$ cat src/rtl/smp_mem_pkg.sv
// rtl/smp_mem_pkg.sv - shared types and constants for the SMP memory arbiter
package smp_mem_pkg;

  typedef enum logic [1:0] {
    IDLE   = 2'd0,
    ACCESS = 2'd1,
    ACK    = 2'd2
  } state_t;

  localparam int REQ_CPU    = 0;
  localparam int REQ_LOADER = 1;
  localparam int REQ_IO     = 2;

  localparam int DEF_AW = 16;
  localparam int DEF_DW = 8;

endpackage

$ cat src/rtl/rr_picker.sv
// rtl/rr_picker.sv - combinational round-robin pick: first requester at or after ptr
module rr_picker #(
  parameter int NREQ = 3,
  parameter int PW   = 2
) (
  input  logic [NREQ-1:0] req,
  input  logic [PW-1:0]   ptr,
  output logic [NREQ-1:0] onehot,
  output logic [PW-1:0]   idx,
  output logic            any_req
);

  int c;

  // Scan from the farthest candidate back to ptr so the nearest one wins.
  always_comb begin
    onehot  = '0;
    idx     = '0;
    any_req = |req;
    c       = 0;
    for (int k = NREQ - 1; k >= 0; k--) begin
      c = int'(ptr) + k;
      if (c >= NREQ) c = c - NREQ;
      if (req[c[PW-1:0]]) begin
        onehot              = '0;
        onehot[c[PW-1:0]]   = 1'b1;
        idx                 = c[PW-1:0];
      end
    end
  end

endmodule

$ cat src/rtl/mem_arbiter.sv
// rtl/mem_arbiter.sv - round-robin arbiter with bounded burst lock for the shared SMP memory
module mem_arbiter
  import smp_mem_pkg::*;
#(
  parameter int NREQ        = 3,
  parameter int AW          = DEF_AW,
  parameter int DW          = DEF_DW,
  parameter int WAIT_STATES = 1,
  parameter int MAX_LOCK    = 4
) (
  input  logic                 clock,
  input  logic                 reset,
  input  logic [NREQ-1:0]      req,
  input  logic [NREQ-1:0]      req_we,
  input  logic [NREQ-1:0]      req_lock,
  input  logic [NREQ*AW-1:0]   req_addr,
  input  logic [NREQ*DW-1:0]   req_wdata,
  output logic [NREQ-1:0]      gnt,
  output logic [NREQ-1:0]      ack,
  output logic [DW-1:0]        rdata,
  output logic                 mem_en,
  output logic                 mem_we,
  output logic [AW-1:0]        mem_addr,
  output logic [DW-1:0]        mem_wdata,
  input  logic [DW-1:0]        mem_rdata,
  output logic                 busy
);

  localparam int PW = (NREQ > 1) ? $clog2(NREQ) : 1;
  localparam int WW = (WAIT_STATES > 0) ? $clog2(WAIT_STATES + 1) : 1;
  localparam int LW = $clog2(MAX_LOCK + 1);

  localparam logic [WW-1:0] WS_INIT   = WW'(WAIT_STATES);
  localparam logic [WW-1:0] W_ONE     = WW'(1);
  localparam logic [LW-1:0] L_ONE     = LW'(1);
  localparam logic [LW-1:0] LOCK_LAST = LW'(MAX_LOCK - 1);
  localparam logic [PW-1:0] P_ONE     = PW'(1);
  localparam logic [PW-1:0] P_LAST    = PW'(NREQ - 1);

  state_t          state_q, state_d;
  logic [PW-1:0]   ptr_q, ptr_d;
  logic [PW-1:0]   gidx_q, gidx_d;
  logic [NREQ-1:0] gnt_q, gnt_d;
  logic [LW-1:0]   lock_q, lock_d;
  logic [WW-1:0]   wcnt_q, wcnt_d;
  logic            we_q, we_d;
  logic [AW-1:0]   addr_q, addr_d;
  logic [DW-1:0]   wdata_q, wdata_d;
  logic [DW-1:0]   rdata_q, rdata_d;

  logic [NREQ-1:0] pick_onehot;
  logic [PW-1:0]   pick_idx;
  logic            any_req;
  logic [PW-1:0]   sel_idx;
  logic            sel_we;
  logic [AW-1:0]   sel_addr;
  logic [DW-1:0]   sel_wdata;
  logic            lock_ok;
  logic [PW-1:0]   next_ptr;

  rr_picker #(
    .NREQ (NREQ),
    .PW   (PW)
  ) u_pick (
    .req     (req),
    .ptr     (ptr_q),
    .onehot  (pick_onehot),
    .idx     (pick_idx),
    .any_req (any_req)
  );

  // Fresh grants sample the picker's winner; locked re-issues sample the current owner.
  always_comb begin
    sel_idx   = (state_q == ACK) ? gidx_q : pick_idx;
    sel_we    = req_we[sel_idx];
    sel_addr  = req_addr[int'(sel_idx)*AW +: AW];
    sel_wdata = req_wdata[int'(sel_idx)*DW +: DW];
    lock_ok   = req[gidx_q] & req_lock[gidx_q] & (lock_q < LOCK_LAST);
    next_ptr  = (gidx_q == P_LAST) ? '0 : gidx_q + P_ONE;
  end

  always_ff @(posedge clock or negedge reset) begin
    if (!reset) begin
      state_q <= IDLE;
      ptr_q   <= '0;
      gidx_q  <= '0;
      gnt_q   <= '0;
      lock_q  <= '0;
      wcnt_q  <= '0;
      we_q    <= 1'b0;
      addr_q  <= '0;
      wdata_q <= '0;
      rdata_q <= '0;
    end else begin
      state_q <= state_d;
      ptr_q   <= ptr_d;
      gidx_q  <= gidx_d;
      gnt_q   <= gnt_d;
      lock_q  <= lock_d;
      wcnt_q  <= wcnt_d;
      we_q    <= we_d;
      addr_q  <= addr_d;
      wdata_q <= wdata_d;
      rdata_q <= rdata_d;
    end
  end

  always_comb begin
    state_d = state_q;
    case (state_q)
      IDLE:    if (any_req) state_d = ACCESS;
      ACCESS:  if (wcnt_q == '0) state_d = ACK;
      ACK:     state_d = lock_ok ? ACCESS : IDLE;
      default: state_d = IDLE;
    endcase
  end

  always_comb begin
    ptr_d   = ptr_q;
    gidx_d  = gidx_q;
    gnt_d   = gnt_q;
    lock_d  = lock_q;
    wcnt_d  = wcnt_q;
    we_d    = we_q;
    addr_d  = addr_q;
    wdata_d = wdata_q;
    rdata_d = rdata_q;
    case (state_q)
      IDLE: begin
        if (any_req) begin
          gidx_d  = pick_idx;
          gnt_d   = pick_onehot;
          lock_d  = '0;
          wcnt_d  = WS_INIT;
          we_d    = sel_we;
          addr_d  = sel_addr;
          wdata_d = sel_wdata;
        end
      end
      ACCESS: begin
        if (wcnt_q == '0) begin
          if (!we_q) rdata_d = mem_rdata;
        end else begin
          wcnt_d = wcnt_q - W_ONE;
        end
      end
      ACK: begin
        ptr_d = next_ptr;
        if (lock_ok) begin
          lock_d  = lock_q + L_ONE;
          wcnt_d  = WS_INIT;
          we_d    = sel_we;
          addr_d  = sel_addr;
          wdata_d = sel_wdata;
        end else begin
          gnt_d = '0;
        end
      end
      default: ;
    endcase
  end

  always_comb begin
    mem_en = (state_q == ACCESS);
    mem_we = (state_q == ACCESS) & we_q;
    ack    = (state_q == ACK) ? gnt_q : '0;
    busy   = (state_q != IDLE);
  end

  assign gnt       = gnt_q;
  assign mem_addr  = addr_q;
  assign mem_wdata = wdata_q;
  assign rdata     = rdata_q;

endmodule

$ cat config.mk
export PLATFORM = asap7
export DESIGN_NAME = mem_arbiter
export DESIGN_NICKNAME = d
export VERILOG_FILES = /design/src/rtl/smp_mem_pkg.sv /design/src/rtl/rr_picker.sv /design/src/rtl/mem_arbiter.sv
export SDC_FILE = /design/constraint.sdc
export NUM_CORES = 1
export LEC_CHECK = 0
export BUFFER_PORTS_ARGS = -buffer_cell BUFx2_ASAP7_75t_R
export CAP_MARGIN = 20
export CORE_MARGIN = 1
export CORE_UTILIZATION = 30
export CORNER = WC
export DETAILED_ROUTE_END_ITERATION = 6
export GPL_TIMING_DRIVEN = 1
export PLACE_DENSITY_LB_ADDON = 0.3
export SLEW_MARGIN = 15
export SYNTH_ARGS = -nofsm -noshare
export SYNTH_HDL_FRONTEND = slang
export SYNTH_SLANG_ARGS = --single-unit
$ cat constraint.sdc
# times in ps, capacitances in fF
create_clock -name clock -period 870 [get_ports clock]
set_clock_uncertainty 5 [all_clocks]
set_input_delay 87 -clock clock [delete_from_list [all_inputs] [get_ports clock]]
set_output_delay 87 -clock clock [all_outputs]
set_load 1 [all_outputs]
* Word level (Yosys, flattened, before mapping) *
Index checks and enable logic that the tools add are counted.

storage, ports and cells
  input bits = 91
  word-level logic and storage cells = 111
  bits in registers = 46

cells by class
  bitwise gates (word level) = 5
  reductions and logical operators = 14
  shift-type cells = 2
  add/subtract/negate cells = 8
  mux-type cells = 53
  eq/ne operators = 7
  magnitude comparators = 12

operators with widths
  cell                                                        number
  indexed part select 48 x 7 -> 16 bit                        1
  two-way mux 16 bit                                          2
  one-hot mux 16 bit (2 select lines)                         1
  two-way mux 3 bit                                           8
  indexed part select 24 x 6 -> 8 bit                         1
  two-way mux 2 bit                                           10
  two-way mux 8 bit                                           2
  one-hot mux 8 bit (2 select lines)                          1
  less-than comparator 2 x 3 -> 1 bit, second input constant  5
  two-way mux 1 bit                                           15
  binary-select mux 1 bit (select 2 bit)                      6
  one-hot mux 3 bit (2 select lines)                          2
  AND reduction 3 bit                                         4
  inequality test 2 bit, second input constant                4
  demux 1 bit (select 2 bit)                                  3
  >= comparator 2 x 1 -> 1 bit, second input constant         3
  >= comparator 3 x 2 -> 1 bit, second input constant         2
  one-hot mux 2 bit (3 select lines)                          1
  equality test 2 bit, second input constant                  2
  AND reduction 2 bit                                         2
  nonzero test 2 bit                                          2
  subtractor 2 x 1 -> 2 bit, second input constant            2
  adder 2 x 1 -> 3 bit, second input constant                 1
  adder 2 x 2 -> 3 bit, second input constant                 1
  15 further kinds                                            20

* Depth between registers and ports, before layout *
Gate-level depths: netlist of run 1.

  depth in word-level cells = 13
  mapped depth = 9

* Hierarchy *
From an unflattened synthesis of run 1, not the netlist that was laid out.

second synthesis, totals
  cells, all modules = 418
  area, all modules = 53.844 sq um

by module, submodules not included
  module       area each (sq um)  cells an instance  times used  seq. area each (sq um)
  mem_arbiter  52.415             403                1           17.438
  rr_picker    1.429              15                 1           0.000

* Worst setup path after synthesis of run 1 *
Ideal clock, no wire load.

  path type = reg2reg
  start point = register ptr_q[0]
  end point = register addr_q[10], in the netlist mem_addr[10]
  data required time = 825.1 ps
  arrival = 406.0 ps
  path slack = 419.1 ps
  stages on the path, launching flop included = 8
  clock period less this slack = 450.9 ps
  cell sequence = DFFASRHQNx1 > AO21x1 > AO221x1 > OAI21x1 > BUFx2 > NAND2x1 > AO21x1 > AOI22x1

between the ends
  longest elaborated chain between the ends = 12

ends and longest elaborated chain
  item                                                                       RTL line                                source
  from (decl)                                                                mem_arbiter.sv:41                       logic [PW-1:0] ptr_q, ptr_d;
  from (signal assigned)                                                     mem_arbiter.sv:96                       ptr_q <= ptr_d;
  adder 2 x 2 -> 3 bit                                                       rr_picker.sv:22                         c = int'(ptr) + k;
  >= comparator 3 x 2 -> 1 bit or subtractor 2 x 1 -> 2 bit (tied branches)  rr_picker.sv:23                         if (c >= NREQ) c = c - NREQ;
  two-way mux 2 bit                                                          rr_picker.sv:23
  binary-select mux 1 bit (select 2 bit)                                     rr_picker.sv:24                         if (req[c[PW-1:0]]) begin
  two-way mux 1 bit (not written as such)                                    rr_picker.sv:24
  two-way mux 2 bit (2 in series)                                            rr_picker.sv:24
  two-way mux 2 bit (*)                                                      rr_picker.sv:24
  two-way mux 2 bit (*)                                                      mem_arbiter.sv:74                       sel_idx = (state_q == ACK) ? gidx_q : pick_idx;
  indexed part select 48 x 7 -> 16 bit (*)                                   mem_arbiter.sv:76                       sel_addr = req_addr[int'(sel_idx)*AW +: AW];
  two-way mux 16 bit, on equally long branches                               mem_arbiter.sv:149, mem_arbiter.sv:130
  one-hot mux 16 bit (2 select lines) (*)                                    mem_arbiter.sv:128                      case (state_q)
  to (signal assigned)                                                       mem_arbiter.sv:102                      addr_q <= addr_d;
  to (decl)                                                                  mem_arbiter.sv:47                       logic [AW-1:0] addr_q, addr_d;

Every way passes the cells marked *; elsewhere a longest branch is shown, timed or not. The select of a mux whose other input is x is not followed.
A chain may end at the register's enable or synchronous reset.

* Final worst setup path of run 1 *
  start point = register state_q[1]
  end point = register wdata_q[2], in the netlist mem_wdata[2]

between the ends
  longest elaborated chain between the ends = 5

ends and longest elaborated chain
  item                                         RTL line                                source
  from (decl)                                  mem_arbiter.sv:40                       state_t state_q, state_d;
  from (signal assigned)                       mem_arbiter.sv:95                       state_q <= state_d;
  equality test 2 bit                          mem_arbiter.sv:74, mem_arbiter.sv:128
  two-way mux 2 bit                            mem_arbiter.sv:74
  indexed part select 24 x 6 -> 8 bit          mem_arbiter.sv:77                       sel_wdata = req_wdata[int'(sel_idx)*DW +: DW];
  two-way mux 8 bit, on equally long branches  mem_arbiter.sv:149, mem_arbiter.sv:130
  one-hot mux 8 bit (2 select lines)           mem_arbiter.sv:128
  to (signal assigned)                         mem_arbiter.sv:103                      wdata_q <= wdata_d;
  to (decl)                                    mem_arbiter.sv:48                       logic [DW-1:0] wdata_q, wdata_d;

Parallel ways exist; a longest one is shown, timed or not. The select of a mux whose other input is x is not followed.

==> results of run 1 <==
[cell usage after synthesis, drive strengths merged (4+ instances only)]
| library cell | count | area, sq um |
|---|---|---|
| NAND2 | 54 | 4.72 |
| DFFASRHQN | 46 | 17.4 |
| INV | 46 | 2.06 |
| AO21 | 44 | 3.85 |
| AOI21 | 26 | 3.03 |
| AOI22 | 24 | 3.50 |
| BUF | 22 | 2.01 |
| OA21 | 14 | 1.43 |
| AND3 | 9 | 0.787 |
| AND2 | 5 | 0.437 |
| NOR2 | 4 | 0.350 |
| OAI21 | 4 | 0.467 |
| OR3 | 4 | 0.350 |
[worst max-delay path by stage]
stage                     slack (ps)                  endpoint  cells after the start
after global routing             246  mem_wdata[2]$_DFFE_PN0P_                      7
after global placement           288  mem_wdata[3]$_DFFE_PN0P_                      7
after CTS                        273   mem_addr[3]$_DFFE_PN0P_                      7
after floorplan                  419  mem_addr[10]$_DFFE_PN0P_                      7
after detailed placement         276  mem_wdata[2]$_DFFE_PN0P_                      7
final                            272  mem_wdata[2]$_DFFE_PN0P_                      7
[per-stage QoR]
step	instance area [sq um]	power [mW]	hold WS (ps)	util, %	instances
6_report	55.5	0.317	2.28	40.6	568
4_1_cts	55.5	0.320	2.62	40.6	568
3_3_place_gp	54.6	0.288	78.4	40.0	560
2_1_floorplan	44.0	0.250	53.8	-	359
5_1_grt	55.5	0.333	0.00697	40.6	568
3_5_place_dp	54.6	0.291	78.5	40.0	560
[metal layers]
metal  wire length (microns)  vias to the layer above  global-route usage (%)
M2                       383                     1822                    14.3
M4                       101                      104                    2.54
M1                         -                     1335                       -
M6                         0                        0                       0
M5                        92                        0                    3.70
M3                       484                      233                    13.0
M7                         0                        -                       0
[power by group through the flow]
| stage | sequential [mW] | clock [mW] | combinational [mW] |
|---|---|---|---|
| 6_report | 0.106 | 0.0299 | 0.181 |
| 5_1_grt | 0.108 | 0.0322 | 0.192 |
| 4_1_cts | 0.106 | 0.0308 | 0.183 |
| 3_5_place_dp | 0.108 | 0 | 0.183 |
| 3_3_place_gp | 0.108 | 0 | 0.181 |
| 2_1_floorplan | 0.101 | 0 | 0.149 |
[area by class of cell]
cell class / count / area [sq um] / area share, %
clock buffers: 6 / 0.714 / 1.29
clock inverters: 2 / 0.190 / 0.341
inverters: 46 / 2.06 / 3.70
multi-input cells: 199 / 20.5 / 36.9
flip-flops and latches: 46 / 17.4 / 31.4
well taps: 86 / 2.51 / 4.52
tie cells: 46 / 2.01 / 3.62
repair buffers: 137 / 10.1 / 18.2
[critical path, cell delays in order (launching register included)]
cell         delay, ps
DFFASRHQNx1        140
INVx3               44
AND2x2              51
OA211x2             65
AOI21x1            111
BUFx6f              87
AOI21x1             30
AOI22x1             26
[registers in the layout (all words and copies together) (netlist names)]
signal and cells:
we_q 1, gidx_q 2, state_q 2, ptr_q 2
lock_q 3, wcnt_q 1, mem_wdata 8, rdata 8
mem_addr 16, gnt 3
[logic make-up after synthesis]
kind of cell / synth area share (%)
and+or+nand+nor: 16.5
buffers and inverters: 9.68
DFF: 41.5
other: 0.104
AOI/OAI and AO/OA: 32.2
==> flow_metrics.py, run 1 <==
metrics = {
    "sta": {
        "slew_headroom_pct": 26.8,
        "worst_pin_slew_ps": 234,
        "post-route-period-util_pct": 68.7,
        "fmax_mhz": 1670,
        "setup_viol": 0,
        "slew_violations": 0,
        "finalHoldViolations": 0,
        "rsz0062_at_grt": "false",
        "fin_ws_ps": 272,
        "layout_min_cycle_time_ps": 598,
        "tns_ps": 0,
    },
    "critical_path": {
        "critPathLaunch": "state_q[1]$_DFFE_PN0P_",
        "crit_required_ps": 922,
        "cp.arrival_ps": 650,
        "start_kind": "register",
        "rr_worst_depth": 7,
        "critical_path_peak_fanout": 22,
        "rr_endpoint": "mem_wdata[2]$_DFFE_PN0P_",
        "end_kind": "register",
        "r2r_start": "state_q[1]$_DFFE_PN0P_",
        "r2r_slack_ps": 272,
        "critPathKind": "reg -> reg",
    },
    "power_and_ir_drop": {
        "p_seq_share_pct": 33.5,
        "clkPwrFrac_pct": 9.5,
        "netSwitchingFraction_pct": 42.1,
        "p_leak_nw": 482,
        "max-vdd-ir-drop_uv": 1600,
        "power_density_nw_per_um2": 5700,
        "p_int_uw": 183,
        "combinationalPowerShare_pct": 57.0,
        "power.switching_uw": 133,
    },
    "placement": {
        "globalplace.congestion": 0.537,
        "hpwl_microns": 852,
        "place_worst_setup_slack_ps": 276,
        "io_buffers": 131,
    },
    "layout": {
        "layout_common_cells": "BUFx2, NAND2x1, DFFASRHQNx1, TIEHIx1",
        "layout_commonest_cell": "BUFx2",
        "antennaDiodeCount": 0,
        "nFillCells": 724,
        "areaGrowthSynthToFinish_pct": 32.1,
        "drive_above_1_share_pct": 35.3,
        "final_nets": 572,
    },
    "global_routing": {
        "grt_usage_pct": 6.79,
        "grt_pass1_vias": 3460,
        "grt_start_max_net_pins": 29,
        "overflow": 0,
        "grt_pass1_wl_mm": 1.66,
    },
    "clocking": {
        "htree_num_levels": 2,
        "path_clk_slew_ps": 43,
        "clock_sinks": 46,
        "ctsResizeCount": 0,
        "cts_root_buffer": "BUFx4",
        "cts_buffers": 5,
        "post-cts-setup-buffers": 0,
        "clock_latency_ps": 84,
        "clock_path_buffers": 2,
        "holdBufCountCts": 0,
        "cts_tree": "done",
    },
    "detailed_routing": {
        "route.vias.total": 3494,
        "firstDrtPassIters": 4,
        "wirelength_mm": 1.06,
        "drc_errors": 0,
        "wire_per_inst_microns": 1.87,
        "avgViaCountPerCell": 6.15,
        "drt_iter0_markers": 62,
        "drt.antenna.violating_nets": 0,
    },
    "floorplanning": {
        "placementRows": 43,
        "die_w_microns": 13.8,
        "die_y_microns": 13.8,
        "core-area_sq_um": 137,
        "pin_count": 132,
        "start_util_pct": 30.8,
        "dieArea_sq_um": 191,
    },
    "synthesis": {
        "ys.warnings.count": 1,
        "synth-seq-cells": 46,
        "async_flop_share_pct": 100,
        "ys_seq_area_share_pct": 41.5,
        "synth.distinct_cells": 26,
        "synth_cells": 314,
        "syn-mean-instance-area_sq_um": 0.134,
        "ys.flop_type": "DFFASRHQNx1",
        "synth.cell_area_sq_um": 42.0,
    },
    "worst_hold_path": {
        "worstHoldPathType": "in -> async",
    },
    "outcome": {
        "status": "complete, no violations",
    },
    "run": {
        "drv_cap": 0,
    },
}
Note: power is estimated with default switching activity, not from simulation.
==> run 2: changes to the inputs <==
--- a/config.mk
+++ b/config.mk
@@ -5,6 +5,7 @@
 export SDC_FILE = /design/constraint.sdc
 export NUM_CORES = 1
 export LEC_CHECK = 0
+export ABC_AREA = 1
 export BUFFER_PORTS_ARGS = -buffer_cell BUFx2_ASAP7_75t_R
 export CAP_MARGIN = 20
 export CORE_MARGIN = 1
==> constraint.sdc (replaced) <==
# times in ps, capacitances in fF
create_clock -name clock -period 520 [get_ports clock]
set_clock_uncertainty 5 [all_clocks]
set_input_delay 52 -clock clock [delete_from_list [all_inputs] [get_ports clock]]
set_output_delay 52 -clock clock [all_outputs]
set_load 1 [all_outputs]
==> run 2 against run 1 <==
  * First-iteration DRC count increased by 34%
  * Clock power rose by 62%
  * Sequential share of layout area fell by 7.9 points
  * Hold slack improved by 5.8 ps
  * Synthesized cell count up 52%
  * Flip-flop and latch count stayed put
  * Sequential power is 64% higher
  * Global-route usage up 0.43 points
  * Fmax increased by 21%
  * Largest cell class unchanged
  * Highest routed layer unchanged
==> flow_metrics.py, run 2 <==
metrics = {
    "outcome": {
        "status": "complete, no violations",
    },
    "critical_path": {
        "cp.arrival_ps": 571,
        "crit_path_max_incr_delay_ps": 145,
        "path_common_cell": "AOI21x1",
        "slowest_stage": "DFFASRHQNx1",
        "r2r_start": "ptr_q[0]$_DFFE_PN0P_",
        "critPathKind": "reg -> reg",
        "rr_worst_depth": 8,
        "end_kind": "register",
        "start_kind": "register",
        "rr_endpoint": "mem_addr[4]$_DFFE_PN0P_",
        "r2r_slack_ps": 26,
        "crit_family": "simple AND/OR/NAND/NOR gates",
        "critical_path_peak_fanout": 26,
        "critical_path.cell_chain": "INVx4 -> NAND2x1 -> NOR2x1 -> AO31x2 -> NAND2x2 -> AOI21x1 -> OAI21x1 -> AOI21x1",
        "crit_required_ps": 597,
        "crit_buf_inv": 1,
    },
    "worst_hold_path": {
        "worstHoldPathType": "in -> reg",
        "hold_depth": 3,
        "hold_end": "rdata[6]$_DFFE_PN0P_",
        "worstHoldStart": "mem_rdata[6]",
    },
    "synthesis": {
        "synth.top_cell.area_share_pct": 29.3,
        "synth_cells": 477,
        "synth_common_cells": "INVx1, AOI21x1, AOI211x1",
        "syn-mean-instance-area_sq_um": 0.125,
        "synth_top_area_cell": "DFFASRHQNx1",
        "yosys.area_share.simple_pct": 13.4,
        "synth-seq-cells": 46,
        "synth.cell_area_sq_um": 59.5,
        "netlist_top_cells_area": "DFFASRHQNx1, AOI21x1, AOI211x1",
        "ys.warnings.count": 1,
        "ys.flop_type": "DFFASRHQNx1",
        "yosysMostFrequentCell": "INVx1",
        "synth.distinct_cells": 30,
        "synth_adder_area_share_pct": 0,
        "synth-xor-area-share_pct": 0,
        "synth-compound-area-share_pct": 41.2,
        "synth_comb_area_leader": "compound AO/OA/AOI/OAI gates",
        "async_flop_share_pct": 100,
        "ys_seq_area_share_pct": 29.3,
    },
    "detailed_routing": {
        "drt.antenna.violating_nets": 0,
        "route.vias.total": 4745,
        "firstDrtPassIters": 2,
        "drc_errors": 0,
        "wirelength_mm": 1.49,
        "avgViaCountPerCell": 6.21,
        "m2_length_microns": 599,
        "drt_iter0_markers": 83,
        "wl_m3_microns": 706,
        "routed-wl-m4_microns": 110,
        "wire_per_inst_microns": 1.96,
    },
    "power_and_ir_drop": {
        "netSwitchingFraction_pct": 49.2,
        "p_leak_nw": 681,
        "p_int_uw": 375,
        "max-vdd-ir-drop_uv": 3450,
        "power_density_nw_per_um2": 9970,
        "power.switching_uw": 363,
        "combinationalPowerShare_pct": 69.9,
        "clkPwrFrac_pct": 6.6,
        "p_seq_share_pct": 23.6,
    },
    "layout": {
        "drive_above_1_share_pct": 33.2,
        "final_nets": 752,
        "antennaDiodeCount": 0,
        "layout_commonest_cell": "BUFx2",
        "nFillCells": 1039,
        "stdcell_area_sq_um": 74.2,
        "layout_common_cells": "BUFx2, INVx1, AOI21x1",
        "largest_reg_flops": 16,
        "areaGrowthSynthToFinish_pct": 24.7,
    },
    "sta": {
        "fin_ws_ps": 25.9,
        "layout_min_cycle_time_ps": 494,
        "fmax_mhz": 2020,
        "slew_violations": 0,
        "setup_viol": 0,
        "rsz0062_at_grt": "false",
        "post-route-period-util_pct": 95.0,
        "worst_pin_slew_ps": 229,
        "finalHoldViolations": 0,
        "slew_headroom_pct": 28.4,
        "tns_ps": 0,
    },
    "placement": {
        "globalplace.congestion": 0.543,
        "io_buffers": 131,
        "place_worst_setup_slack_ps": 24.1,
        "postPlaceCellArea_sq_um": 72.4,
        "hpwl_mm": 1.13,
    },
    "global_routing": {
        "grt_pass1_vias": 4784,
        "grt_start_max_net_pins": 36,
        "overflow": 0,
        "grt_usage_pct": 7.21,
        "grt_pass1_wl_mm": 2.42,
    },
    "run": {
        "drv_cap": 0,
    },
    "floorplanning": {
        "placementRows": 51,
        "core-area_sq_um": 193,
        "dieArea_sq_um": 259,
        "die_y_microns": 16.1,
        "pin_count": 132,
        "start_util_pct": 30.8,
        "die_w_microns": 16.1,
    },
    "clocking": {
        "cts_tree": "done",
        "clock_latency_ps": 88,
        "cts_buffers": 5,
        "cts_root_buffer": "BUFx4",
        "path_clk_slew_ps": 46,
        "clock_sinks": 46,
        "post-cts-setup-buffers": 0,
        "clock_path_buffers": 2,
        "htree_num_levels": 2,
    },
}
[run 2: worst max path at each step]
stage,from,endpoint,cells past startpoint
5_1_grt,ptr_q[0]$_DFFE_PN0P_,mem_addr[14]$_DFFE_PN0P_,8
3_5_place_dp,ptr_q[0]$_DFFE_PN0P_,mem_wdata[6]$_DFFE_PN0P_,8
3_3_place_gp,ptr_q[0]$_DFFE_PN0P_,mem_addr[8]$_DFFE_PN0P_,8
4_1_cts,ptr_q[0]$_DFFE_PN0P_,mem_addr[4]$_DFFE_PN0P_,8
2_1_floorplan,ptr_q[0]$_DFFE_PN0P_,mem_addr[10]$_DFFE_PN0P_,10
6_report,ptr_q[0]$_DFFE_PN0P_,mem_addr[4]$_DFFE_PN0P_,8
[run 2: power by group through the flow]
| stage | clock [mW] | sequential [mW] | combinational, mW |
|---|---|---|---|
| after global routing | 0.0530 | 0.177 | 0.548 |
| after detailed placement | 0 | 0.176 | 0.519 |
| after floorplan | 0 | 0.171 | 0.448 |
| after global placement | 0 | 0.177 | 0.513 |
| final | 0.0485 | 0.174 | 0.517 |
| after CTS | 0.0506 | 0.174 | 0.521 |
[run 2: kinds of logic after synthesis]
| logic type | count (synthesis) |
|---|---|
| AOI/OAI and AO/OA | 187 |
| and+or+nand+nor | 78 |
| buffers and inverters | 165 |
| other | 1 |
| DFF | 46 |
[run 2: cell type report]
type / count / area (sq um) / area share [%]
well taps: 102 / 2.97 / 4.01
repair buffers: 166 / 12.5 / 16.8
flip-flops and latches: 46 / 17.4 / 23.5
inverters: 131 / 5.93 / 8.00
clock inverters: 3 / 0.306 / 0.413
clock buffers: 5 / 0.510 / 0.688
multi-input cells: 265 / 32.5 / 43.8
tie cells: 46 / 2.01 / 2.71
[run 2: stage by stage]
stage	power, mW	std cells	utilization (%)	hold WS (ps)
floorplan	0.619	522	-	18.8
global placement	0.689	743	37.4	68.6
detailed placement	0.695	743	37.4	68.7
CTS	0.746	761	38.2	3.09
global route	0.778	764	38.4	0.261
finish	0.739	764	38.4	8.10
[run 2: repair_timing]
item	4_1_cts	5_1_grt
hold buffers	10	3
resized for setup	0	1
endpoints found under the setup margin	0	1
hold endpoints to repair	22	3
[run 2: worst register-to-register path, stage by stage, from the launching register on]
cell	delay, ps
DFFASRHQNx1	145
INVx4	36
NAND2x1	39
NOR2x1	27
AO31x2	41
NAND2x2	104
AOI21x1	48
OAI21x1	27
AOI21x1	18
[run 2: routing by layer]
metal  vias to the layer above  part of all wire (%)  global-route usage [%]
M1                        1852                     -                       -
M2                        2564                    40                    16.2
M3                         252                    47                    14.2
M4                          77                   7.4                    2.11
M5                           0                   5.2                    2.67
M6                           0                     0                       0
M7                           -                     0                       0
==> run 3: changes to the inputs <==
--- a/config.mk
+++ b/config.mk
@@ -9,11 +9,12 @@
 export BUFFER_PORTS_ARGS = -buffer_cell BUFx2_ASAP7_75t_R
 export CAP_MARGIN = 20
 export CORE_MARGIN = 1
-export CORE_UTILIZATION = 30
+export CORE_UTILIZATION = 45
 export CORNER = WC
 export DETAILED_ROUTE_END_ITERATION = 6
 export GPL_TIMING_DRIVEN = 1
 export PLACE_DENSITY_LB_ADDON = 0.3
+export REMOVE_ABC_BUFFERS = 1
 export SLEW_MARGIN = 15
 export SYNTH_ARGS = -nofsm -noshare
 export SYNTH_HDL_FRONTEND = slang
==> run 3 against run 2 <==
  * Count of clock-buffer cells in the layout grew 3
  * Die area shrank 30%
  * Setup slack lost 1.6 ps
  * First-iteration DRC count grew 16%
  * Critical endpoint is now mem_addr[13]$_DFFE_PN0P_
  * Largest power group unchanged
  * Highest routed layer unchanged
==> flow_metrics.py, run 3 (synthesis results as in run 2) <==
metrics = {
    "outcome": {
        "status": "complete, no violations",
    },
    "sta": {
        "fin_ws_ps": 24.3,
        "fmax_mhz": 2020,
        "rsz0062_at_grt": "false",
        "setup_viol": 0,
        "finalHoldViolations": 0,
        "slew_violations": 0,
        "worst_pin_slew_ps": 238,
        "slew_headroom_pct": 25.6,
        "layout_min_cycle_time_ps": 496,
        "post-route-period-util_pct": 95.3,
    },
    "clocking": {
        "cts_tree": "done",
        "cts_root_buffer": "BUFx4",
        "cts_buffers": 5,
        "clock_path_buffers": 2,
        "clock_sinks": 46,
        "ctsResizeCount": 0,
        "clock_latency_ps": 84,
        "path_clk_slew_ps": 40,
        "htree_num_levels": 2,
    },
    "detailed_routing": {
        "firstDrtPassIters": 2,
        "drt.antenna.violating_nets": 0,
        "wirelength_mm": 1.35,
        "drt_iter0_markers": 96,
        "route.vias.total": 4727,
        "drc_errors": 0,
        "wire_per_inst_microns": 1.83,
        "avgViaCountPerCell": 6.40,
    },
    "global_routing": {
        "grt_pass1_wl_mm": 2.19,
        "grt_start_max_net_pins": 51,
        "grt_usage_pct": 9.32,
        "grt_pass1_vias": 4613,
        "overflow": 0,
    },
    "critical_path": {
        "crit_path_max_incr_delay_ps": 142,
        "end_kind": "register",
        "critPathKind": "reg -> reg",
        "start_kind": "register",
        "critical_path_peak_fanout": 26,
        "crit_required_ps": 592,
        "crit_family": "simple AND/OR/NAND/NOR gates",
        "critical_path.cell_chain": "INVx4 -> NOR2x1 -> NAND2x2 -> AO31x2 -> NAND2x2 -> AOI21x1 -> OAI21x1 -> AOI21x1",
        "crit_buf_inv": 1,
        "cp.arrival_ps": 568,
        "slowest_stage": "DFFASRHQNx1",
    },
    "layout": {
        "finalNonFillerCells": 739,
        "drive_above_1_share_pct": 32.4,
        "layout_commonest_cell": "BUFx2",
        "stdcell_area_sq_um": 73.4,
        "layout_common_cells": "BUFx2, INVx1, AOI21x1",
        "final_nets": 745,
        "largest_reg_flops": 16,
        "antennaDiodeCount": 0,
        "areaGrowthSynthToFinish_pct": 23.4,
    },
    "floorplanning": {
        "pin_count": 132,
        "core-area_sq_um": 130,
        "dieArea_sq_um": 182,
        "start_util_pct": 45.8,
        "placementRows": 42,
        "die_y_microns": 13.5,
        "die_w_microns": 13.5,
    },
    "placement": {
        "hpwl_mm": 1.03,
        "dp.cells": 723,
        "io_buffers": 131,
        "postPlaceCellArea_sq_um": 71.8,
        "place_worst_setup_slack_ps": 30.3,
        "globalplace.congestion": 0.565,
    },
    "worst_hold_path": {
        "worstHoldPathType": "in -> async",
    },
    "power_and_ir_drop": {
        "max-vdd-ir-drop_uv": 3530,
        "power_density_nw_per_um2": 10100,
        "p_leak_nw": 680,
    },
    "run": {
        "drv_cap": 0,
    },
}
## run 3: final cells by class
class,count,area [sq um]
Fill cell,709,56.4
Multi-Input combinational cell,265,32.5
Sequential cell,46,17.4
Timing Repair Buffer,159,12.1
Inverter,131,5.93
Tap cell,84,2.45
Tie cell,46,2.01
Clock buffer,8,1.04
## run 3: layer usage
layer	global-route usage [%]	up-vias	routed length (microns)
M7	0	-	0
M6	0	0	0
M5	2.49	0	50
M4	3.62	56	154
M3	17.8	286	627
M2	21.8	2547	520
M1	-	1838	-
## run 3: final timing paths
check | from | to | slack (ps) | cells after the start
hold / removal | reset | mem_addr[10]$_DFFE_PN0P_ | 5 | 1
max in group asynchronous | reset | gidx_q[0]$_DFFE_PN0P_ | 360 | 2
hold reg to reg | lock_q[1]$_DFFE_PN0P_ | lock_q[1]$_DFFE_PN0P_ | 81 | 1
min in group clock | req_wdata[14] | mem_wdata[6]$_DFFE_PN0P_ | 12 | 5
setup reg to reg | ptr_q[0]$_DFFE_PN0P_ | mem_addr[13]$_DFFE_PN0P_ | 24 | 8
setup / recovery | ptr_q[0]$_DFFE_PN0P_ | mem_addr[13]$_DFFE_PN0P_ | 24 | 8
## run 3: metrics by stage
step                      setup TNS (ps)  hold WS (ps)  utilization [%]  power, mW
after floorplan                   -12399          18.8                -      0.615
after global placement                 0          78.9             55.3      0.683
after detailed placement               0          81.1             55.3      0.692
after CTS                              0          6.76             56.5      0.748
after global routing                   0          8.37             56.5      0.780
final                                  0          4.53             56.5      0.743
## run 3: power breakdown
| group | internal (mW) | total, mW | leakage [nW] | switching [mW] |
|---|---|---|---|---|
| Clock | 0.0288 | 0.0552 | 18.2 | 0.0264 |
| Combinational | 0.216 | 0.513 | 552 | 0.297 |
| Sequential | 0.143 | 0.174 | 110 | 0.0316 |
| Total | 0.387 | 0.743 | 680 | 0.355 |
## run 3: repair_timing
| action | CTS | global route |
|---|---|---|
| hold buffers | 8 | 0 |
| setup buffers | 0 | 0 |
| endpoints found under the setup margin | 0 | 0 |
| hold endpoints to repair | 8 | 0 |
